### config.mk
export PLATFORM = ihp-sg13g2
export DESIGN_NAME = interval_timer_ctrl
export DESIGN_NICKNAME = d
export VERILOG_FILES = /design/src/rtl/interval_timer_ctrl_pkg.sv /design/src/rtl/interval_timer_ctrl_counter_nb.sv /design/src/rtl/interval_timer_ctrl.sv
export SDC_FILE = /design/constraint.sdc
export NUM_CORES = 1
export LEC_CHECK = 0
export ABC_AREA = 1
export BUFFER_PORTS_ARGS = -buffer_cell sg13g2_buf_4
export CELL_PAD_IN_SITES_DETAIL_PLACEMENT = 1
export CELL_PAD_IN_SITES_GLOBAL_PLACEMENT = 1
export CORE_AREA = 25 25 88 91
export CTS_BUF_LIST = sg13g2_buf_16
export DETAILED_ROUTE_END_ITERATION = 7
export DIE_AREA = 0 0 113 116
export PLACE_DENSITY = 0.54
export SETUP_SLACK_MARGIN = 0.1
export SKIP_CTS_REPAIR_TIMING = 1
export SKIP_LAST_GASP = 1
export SYNTH_ARGS = -nofsm -noshare
export SYNTH_HDL_FRONTEND = slang
export SYNTH_HIERARCHICAL = 1
export SYNTH_SLANG_ARGS = --single-unit
export TNS_END_PERCENT = 30
### constraint.sdc
create_clock -name clock -period 1.2 [get_ports clock]
set_input_delay 0.24 -clock clock [delete_from_list [all_inputs] [get_ports clock]]
set_output_delay 0.24 -clock clock [all_outputs]
set_load 0.01 [all_outputs]
### src/rtl/interval_timer_ctrl_pkg.sv
// Shared definitions for the interval timer controller: FSM state and mode codes.
package interval_timer_ctrl_pkg;

    localparam int unsigned CNT_W_DEFAULT = 4;

    // 2'b11 is unused and recovers to S_IDLE
    typedef enum logic [1:0] {
        S_IDLE  = 2'b00,
        S_COUNT = 2'b01,
        S_DONE  = 2'b10
    } state_e;

    typedef enum logic {
        M_ONESHOT  = 1'b0,
        M_PERIODIC = 1'b1
    } mode_e;

endpackage

### src/rtl/interval_timer_ctrl_counter_nb.sv
// N-bit binary counter built from a ripple chain of b2_counter cells.
// Enable ei, synchronous clear clr (dominant), carry-out eu; no control logic.
module interval_timer_ctrl_counter_nb #(
    parameter int unsigned N = 4
) (
    input  logic         clock,
    input  logic         reset_,
    input  logic         ei,
    input  logic         clr,
    output logic [N-1:0] q,
    output logic         eu
);

    logic [N:0]   carry;
    logic [N-1:0] q_q;
    logic [N-1:0] q_d;

    assign carry[0] = ei;

    // One b2_counter cell per bit: toggle on incoming carry, clr gates next value
    for (genvar i = 0; i < int'(N); i++) begin : g_b2_counter
        assign q_d[i]       = clr ? 1'b0 : (q_q[i] ^ carry[i]);
        assign carry[i + 1] = carry[i] & q_q[i];
    end

    always_ff @(posedge clock or negedge reset_) begin
        if (!reset_) begin
            q_q <= '0;
        end else begin
            q_q <= q_d;
        end
    end

    assign q  = q_q;
    assign eu = carry[N];

endmodule

### src/rtl/interval_timer_ctrl.sv
// Interval timer controller: req/ack host handshake sequencing an N-bit counter
// through 0..LIM with one-shot or periodic behaviour and a terminal-count tick.
module interval_timer_ctrl
    import interval_timer_ctrl_pkg::*;
#(
    parameter int unsigned N = CNT_W_DEFAULT
) (
    input  logic         clock,
    input  logic         reset_,
    input  logic         req,
    input  logic [N-1:0] limit,
    input  logic         mode,
    output logic         ack,
    output logic         busy,
    output logic [N-1:0] count,
    output logic         tick
);

    state_e       state_q, state_d;
    logic [N-1:0] lim_q, lim_d;
    mode_e        mode_q, mode_d;

    logic         cnt_ei;
    logic         cnt_clr;
    logic         at_lim;
    logic         carry_unused;

    interval_timer_ctrl_counter_nb #(.N(N)) u_counter (
        .clock  (clock),
        .reset_ (reset_),
        .ei     (cnt_ei),
        .clr    (cnt_clr),
        .q      (count),
        .eu     (carry_unused)
    );

    assign at_lim = (count == lim_q);

    always_ff @(posedge clock or negedge reset_) begin
        if (!reset_) begin
            state_q <= S_IDLE;
            lim_q   <= '0;
            mode_q  <= M_ONESHOT;
        end else begin
            state_q <= state_d;
            lim_q   <= lim_d;
            mode_q  <= mode_d;
        end
    end

    // Next state; limit and mode are captured only on the IDLE->COUNT edge
    always_comb begin
        state_d = state_q;
        lim_d   = lim_q;
        mode_d  = mode_q;
        case (state_q)
            S_IDLE: begin
                if (req) begin
                    state_d = S_COUNT;
                    lim_d   = limit;
                    mode_d  = mode_e'(mode);
                end
            end
            S_COUNT: begin
                if (!req) begin
                    state_d = S_IDLE;
                end else if (at_lim && (mode_q == M_ONESHOT)) begin
                    state_d = S_DONE;
                end
            end
            S_DONE: begin
                if (!req) begin
                    state_d = S_IDLE;
                end
            end
            default: state_d = S_IDLE;
        endcase
    end

    // Counter control plus Moore status decoded from registers only
    always_comb begin
        cnt_ei  = 1'b0;
        cnt_clr = 1'b0;
        tick    = 1'b0;
        ack     = 1'b0;
        busy    = 1'b0;
        case (state_q)
            S_IDLE: begin
                cnt_clr = 1'b1;
            end
            S_COUNT: begin
                busy = 1'b1;
                tick = at_lim;
                if (!req) begin
                    cnt_clr = 1'b1;
                end else if (!at_lim) begin
                    cnt_ei = 1'b1;
                end else if (mode_q == M_PERIODIC) begin
                    cnt_clr = 1'b1;
                end
            end
            S_DONE: begin
                busy    = 1'b1;
                ack     = 1'b1;
                cnt_clr = !req;
            end
            default: begin
                cnt_clr = 1'b1;
            end
        endcase
    end

endmodule

Word-level counts from Yosys, hierarchy flattened
Index checks and enable logic that the tools add are counted.
- shift operators: 0
- $lt $le $gt $ge: 0
- multiplexer cells: 19
- equal/unequal tests: 6
- divide/modulo/power cells: 0
- add/sub/neg operators: 0
- multipliers: 0
- bitwise operators: 8
- reduce and logical (&&, ||, !) cells: 6
- operators with widths (operator ; number):
    two-way mux 1 bit ; 13
    two-way mux 2 bit ; 4
    one-hot mux 2 bit (3 select lines) ; 1
    == test 4 bit ; 1
    inequality test 2 bit (second input constant) ; 2
    XOR 1 bit ; 4
    AND 1 bit ; 3
    inequality test 3 bit (second input constant) ; 1
    AND reduction 3 bit ; 1
    == test 2 x 1 -> 1 bit (second input constant) ; 1
    == test 2 bit (second input constant) ; 1
    logical NOT 2 bit ; 1
    one-hot mux 1 bit (2 select lines) ; 1
    AND reduction 2 bit ; 1
    OR reduction 2 bit ; 1
    logical AND 1 bit ; 1
    logical NOT 1 bit ; 1
    inverter 1 bit ; 1
- logic and storage cells: 43
- memories kept: 0
- memory bits (read-only): 0
- bits in registers: 11
- bits in writable memories: 0
- latch bits: 0

Depth between registers and ports, before layout
Gate-level depths: netlist of run 1.
- depth in word-level cells: 9
- mapped depth: 11

Cells and area by module
The synthesis of run 1 kept the hierarchy.
- modules (own cells, without submodules) (module ; sequential area each (um^2) ; times used ; cells an instance ; area an instance (um^2)):
    interval_timer_ctrl ; 342.9 ; 1 ; 43 ; 731.2
    interval_timer_ctrl_counter_nb ; 196.0 ; 1 ; 19 ; 339.3

Worst setup path after synthesis of run 1
OpenSTA, ideal clock, no wires.
- path kind: reg2reg
- start: register u_counter.q_q[2] (netlist: u_counter/q[2])
- end: register u_counter.q_q[3] (netlist: u_counter/q[3])
- arrival: 911 ps
- path slack: 171 ps
- stages on the path, launching flop included: 11
- setup time: 118 ps
- data required time: 1082 ps
- path through: dfrbpq_1 xor2_1 nor2_2 nand2_2 nand2_2 inv_1 nand2_2 nor2b_2 nand3_1 nand2_1 nor2b_2
- cells in the longest elaborated chain, start to end: 9
- ends and longest elaborated chain (item ; RTL line ; text):
    start: declaration ; interval_timer_ctrl_counter_nb.sv:15 ; logic [N-1:0] q_q;
    start signal: assignment ; interval_timer_ctrl_counter_nb.sv:30 ; q_q <= q_d;
    == test 4 bit ; interval_timer_ctrl.sv:37 ; assign at_lim = (count == lim_q);
    two-way mux 1 bit ; interval_timer_ctrl.sv:96 ; end else if (!at_lim) begin
    two-way mux 1 bit ; interval_timer_ctrl.sv:94 ; if (!req) begin
    two-way mux 1 bit ; interval_timer_ctrl.sv:87 ; case (state_q)
    net cnt_ei ; interval_timer_ctrl.sv:23 ; logic cnt_ei;
    AND 1 bit (3 in series) ; interval_timer_ctrl_counter_nb.sv:23 ; assign carry[i + 1] = carry[i] & q_q[i];
    XOR 1 bit ; interval_timer_ctrl_counter_nb.sv:22 ; assign q_d[i] = clr ? 1'b0 : (q_q[i] ^ carry[i]);
    two-way mux 1 bit ; interval_timer_ctrl_counter_nb.sv:22 ;
    net u_counter.q_d[3] ; interval_timer_ctrl_counter_nb.sv:16 ; logic [N-1:0] q_d;
The timed path passes the listed nets, and every way through them passes these cells.
A chain may end at the register's enable or synchronous reset.

Worst setup path after layout of run 1
- start: register state_q[0]
- end: register u_counter.q_q[3] (netlist: u_counter/q[3])
- cells in the longest elaborated chain, start to end: 7
- ends and longest elaborated chain (item ; RTL line ; text):
    start: declaration ; interval_timer_ctrl.sv:19 ; state_e state_q, state_d;
    start signal: assignment ; interval_timer_ctrl.sv:45 ; state_q <= state_d;
    == test 2 x 1 -> 1 bit ; interval_timer_ctrl.sv:87 ;
    two-way mux 1 bit ; interval_timer_ctrl.sv:87 ;
    net cnt_ei ; interval_timer_ctrl.sv:23 ;
    AND 1 bit (3 in series) ; interval_timer_ctrl_counter_nb.sv:23 ;
    XOR 1 bit ; interval_timer_ctrl_counter_nb.sv:22 ;
    two-way mux 1 bit ; interval_timer_ctrl_counter_nb.sv:22 ;
    net u_counter.q_d[3] ; interval_timer_ctrl_counter_nb.sv:16 ;
The timed path passes the listed nets, and every way through them passes these cells.

==> results of run 1 <==
==> area by class of cell <==
class                      count  share of cell area
timing repair buffer          26              0.1932
clock buffer                   3             0.09058
clock inverter                 1            0.003623
multi-input combinational     43              0.3176
inverter                       6             0.03019
sequential                    11              0.3647
==> cell usage in the layout (no fill, tap or decap), drive strengths merged, types with 2 or more instances in the layout <==
| master | count |
|---|---|
| a21oi | 2 |
| buf | 29 |
| dfrbpq | 11 |
| inv | 7 |
| mux2 | 5 |
| nand2 | 11 |
| nand3 | 5 |
| nor2 | 6 |
| nor2b | 5 |
| o21ai | 3 |
| xor2 | 4 |
==> power breakdown <==
group / switching (mW) / total [mW] / internal, mW
combinational: 0.221 / 0.457 / 0.237
clock: 0.117 / 0.483 / 0.366
sequential: 0.0560 / 0.731 / 0.675
total: 0.393 / 1.67 / 1.28
==> state kept, by name (all words and copies together), names as in the netlist <==
register     count
lim_q            4
state_q          2
mode_q           1
u_counter/q      4
==> worst max-delay path, stage by stage, from the launching register on <==
cell	delay (ns)
dfrbpq_2	0.19
inv_4	0.03
nor2_2	0.07
inv_2	0.04
nor2b_2	0.08
nand2_2	0.09
inv_4	0.04
nand2_2	0.06
nor2b_2	0.10
nand2_2	0.07
nand2b_2	0.03
nor2b_2	0.09
==> path summary, 6_finish.rpt <==
check | startpoint | to | slack [ns] | cells past startpoint
setup / recovery | state_q[0]$_DFFE_PN0P_ | u_counter/q[3]$_DFF_PN0_ | 0.17 | 11
hold / removal | limit[2] | lim_q[2]$_DFFE_PN0P_ | 0.31 | 2
setup reg to reg | state_q[0]$_DFFE_PN0P_ | u_counter/q[3]$_DFF_PN0_ | 0.17 | 11
hold reg to reg | lim_q[1]$_DFFE_PN0P_ | lim_q[1]$_DFFE_PN0P_ | 0.32 | 1
max in group asynchronous | reset_ | mode_q$_DFFE_PN0P_ | 0.62 | 2
min in group asynchronous | reset_ | u_counter/q[0]$_DFF_PN0_ | 0.32 | 1
==> metal layers <==
metal	share of wire	routed length, um	vias to the layer above
Metal1	-	-	261
Metal5	0	0	-
Metal3	0.42	882	0
Metal4	0	0	0
Metal2	0.58	1212	194
==> results.yml, run 1 <==
place:
  placedInstanceArea_sq_um: 1288
  placed_cells: 78
  gp_congestion: 0.4758
  hpwl_um: 1709
  dpl_worst_slack_ns: 0.06836
  io_buffers: 14
power_and_ir_drop:
  power_mw: 1.671
  power.leakage_nw: 159.6
  vdd_drop_max_v: 0.007319
  power_density_nw_per_um2: 1112
critical_path:
  path_class: "reg -> reg"
  cp_data_arrival_time_ns: 1.03
  end_kind: "register"
  required_ns: 1.20
  startpoint_type: "register"
  critPathMaxFanout: 4
sta:
  slew_headroom: 0.9222
  drv_fanout: 0
  setup_tns_ns: 0
  final_hold_viol_count: 0
  hold_ws_ns: 0.3113
  fin_crit_ns: 1.029
  setup_viol: 0
  fin_ws_ns: 0.1711
  tightest_slew_ns: 0.1951
  fmax_ghz: 0.9719
  clock-skew-final_ns: 0.001119
  min_period_over_period: 0.8574
  grt_setup_unrepaired: "no"
  report.final.slew_viol_count: 0
drt:
  avgRoutedWirePerCell_um: 23.27
  firstDrtPassIters: 3
  finalWirelength_um: 2094
  vias_per_cell: 5.056
  drt-initial-drc-count: 22
  vias: 455
  antenna_left: 0
  drcViolationCount: 0
die:
  die_w_um: 113
  core_area_sq_um: 4010
  dieArea_sq_um: 13110
  start_util: 0.2656
  ioPinCount: 15
  tapCellCount: 0
  fp.dieH_um: 116
  rows: 17
clock_network:
  root_buffer: "buf_16"
  clk_pin_slew_ns: 0.02
  cts.sinks: 11
  htreeDepth: 1
  cts_buffers: 3
  clock_path_buffers: 2
  cts_tree: "built"
  insertion_delay_ns: 0.12
global_routing:
  grt_pass1_vias: 495
  grt-ovfl-total: 0
  grt_pass1_wl_um: 3283
  use_metal3: 0.03695
  antenna_found_initial: 0
  top_usage_layer: "Metal2"
  gr-usage-metal4: 0
  gr-usage-all-layers: 0.02286
  metal2_usage: 0.05626
  grt_max_degree: 8
cells_and_area:
  nFillCells: 282
  syn_to_final_growth_pct: 41.06
  regArea_sq_um: 547.9
  antenna_cells: 0
  utilization: 0.3747
  fin_area_sq_um: 1502
  multiInputGateArea_sq_um: 477.2
  final_layout_size_suffix_gt1_frac: 0.4222
  nets: 99
  finalNonFillerCells: 90
run_status:
  status: "complete, no violations"
yosys:
  syn-num-nets: 69
  syn-cell-area_sq_um: 1065
  syn_avg_cell_area_sq_um: 17.46
  yosys_warnings: 4
  synth_cells: 61
flow_run:
  maxCapViolCount: 0
min_path:
  min_path_type: "in -> reg"
Power figures use the tool's default switching activity.
==> run 2: changes to the inputs <==
- CTS_BUF_LIST: sg13g2_buf_16 -> default
==> results.yml, run 2 (synthesis gave the netlist of run 1 again) <==
run_status:
  status: "complete, no violations"
place:
  gp_congestion: 0.4758
  dpl_worst_slack_ns: 0.06836
  hpwl_um: 1709
  io_buffers: 14
cells_and_area:
  final_cell_mix: "buf_1, buf_4, dfrbpq_1"
  final_layout_size_suffix_gt1_frac: 0.4194
  nets: 102
  mostFrequentLayoutCell: "buf_1"
  nFillCells: 289
  syn_to_final_growth_pct: 33.22
  antenna_cells: 0
critical_path:
  crit_path_cell_trace: "xor2_1, nor2_2, nand2_2, nor2_2, buf_4"
  critPathMaxFanout: 4
  crit_buf_inv: 1
  r2r_slack_ns: 0.18
  path_class: "reg -> out"
  critPathMaxStageDelay_ns: 0.22
  cp_data_arrival_time_ns: 0.81
  path_common_cell: "nor2_2"
  cp_slowest_cell: "dfrbpq_2"
  startpoint_type: "register"
  end_kind: "output port"
  required_ns: 0.96
  path_delay_family: "flip-flops"
global_routing:
  grt_pass1_vias: 497
  grt-ovfl-total: 0
  gr-usage-all-layers: 0.02341
  grt_pass1_wl_um: 3254
  antenna_found_initial: 0
  grt_max_degree: 8
clock_network:
  root_buffer: "buf_2"
  insertion_delay_ns: 0.17
  clk_pin_slew_ns: 0.07
  cts_tree: "built"
  cts_buffers: 3
  clock_path_buffers: 2
  cts.sinks: 11
  htreeDepth: 1
sta:
  setup_viol: 0
  grt_setup_unrepaired: "yes"
  report.final.slew_viol_count: 0
  fin_crit_ns: 1.048
  tightest_slew_ns: 0.1936
  clock-skew-final_ns: 0.003607
  final_hold_viol_count: 0
  hold_ws_ns: 0.2464
  fmax_ghz: 0.9540
  fin_ws_ns: 0.1518
  slew_headroom: 0.9228
  min_period_over_period: 0.8735
  drv_fanout: 0
  setup_tns_ns: 0
die:
  dieArea_sq_um: 13110
  rows: 17
  core_area_sq_um: 4010
  start_util: 0.2656
  die_w_um: 113
  tapCellCount: 0
  ioPinCount: 15
  fp.dieH_um: 116
drt:
  finalWirelength_um: 2079
  wl_metal3_um: 922
  drcViolationCount: 0
  vias_per_cell: 5.086
  dr_wl_metal4_um: 3
  vias: 473
  drt-initial-drc-count: 25
  firstDrtPassIters: 3
  avgRoutedWirePerCell_um: 22.35
  metal2_length_um: 1152
  antenna_left: 0
power_and_ir_drop:
  vdd_drop_max_v: 0.007008
  power.leakage_nw: 161.6
  power_density_nw_per_um2: 937.3
min_path:
  min_path_type: "in -> reg"
flow_run:
  maxCapViolCount: 0
[run 2: changes by cell type in the layout (fill, tap and decap cells not counted)]
cell,change
inv_2,+1
inv_1,-1
buf_1,+3
dfrbpq_2,-1
nor2_1,-1
dfrbpq_1,+1
buf_16,-3
buf_2,+3
nor2_2,+1
[run 2: final cells by class]
type / instances / area (sq um) / area share
Inverter: 6 / 47.17 / 0.03325
Sequential cell: 11 / 546.1 / 0.3849
Clock inverter: 1 / 5.443 / 0.003836
Clock buffer: 3 / 27.22 / 0.01918
Timing Repair Buffer: 29 / 312.1 / 0.2199
Multi-Input combinational cell: 43 / 480.8 / 0.3389
[run 2: worst reg2reg max path, stage by stage (launching register included)]
cell      delay (ns)
dfrbpq_2        0.22
inv_4           0.03
nor2_2          0.07
inv_2           0.04
nor2b_2         0.08
nand2_2         0.08
inv_4           0.03
nand2_2         0.05
nor2b_2         0.10
nand2_2         0.07
nand2b_2        0.03
nor2b_2         0.09
[run 2: through the flow]
step	util	cell area [sq um]	std cells	power, mW
after CTS	0.3294	1321	82	1.285
after global routing	0.3538	1419	93	1.420
after global placement	0.3213	1288	78	1.145
final	0.3538	1419	93	1.330
after floorplan	-	1065	61	1.015
after detailed placement	0.3213	1288	78	1.153
[run 2: per-layer routing]
metal	vias to the layer above	GRT usage	part of all wire
Metal5	-	0	0
Metal4	0	0	0.0014
Metal3	2	0.03807	0.44
Metal2	204	0.05731	0.55
Metal1	267	-	-
[run 2: report_power, final]
| group | switching (mW) | internal (mW) |
|---|---|---|
| Sequential | 0.0554 | 0.662 |
| Clock | 0.0868 | 0.0528 |
| Combinational | 0.226 | 0.247 |
[run 2: path summary, 6_finish.rpt]
path / from / to / depth (start not counted)
min: limit[2] / lim_q[2]$_DFFE_PN0P_ / 2
min reg2reg: lim_q[0]$_DFFE_PN0P_ / lim_q[0]$_DFFE_PN0P_ / 1
max: u_counter/q[3]$_DFF_PN0_ / tick / 5
min in group asynchronous: reset_ / u_counter/q[0]$_DFF_PN0_ / 1
max in group asynchronous: reset_ / mode_q$_DFFE_PN0P_ / 2
max reg2reg: state_q[0]$_DFFE_PN0P_ / u_counter/q[3]$_DFF_PN0_ / 11
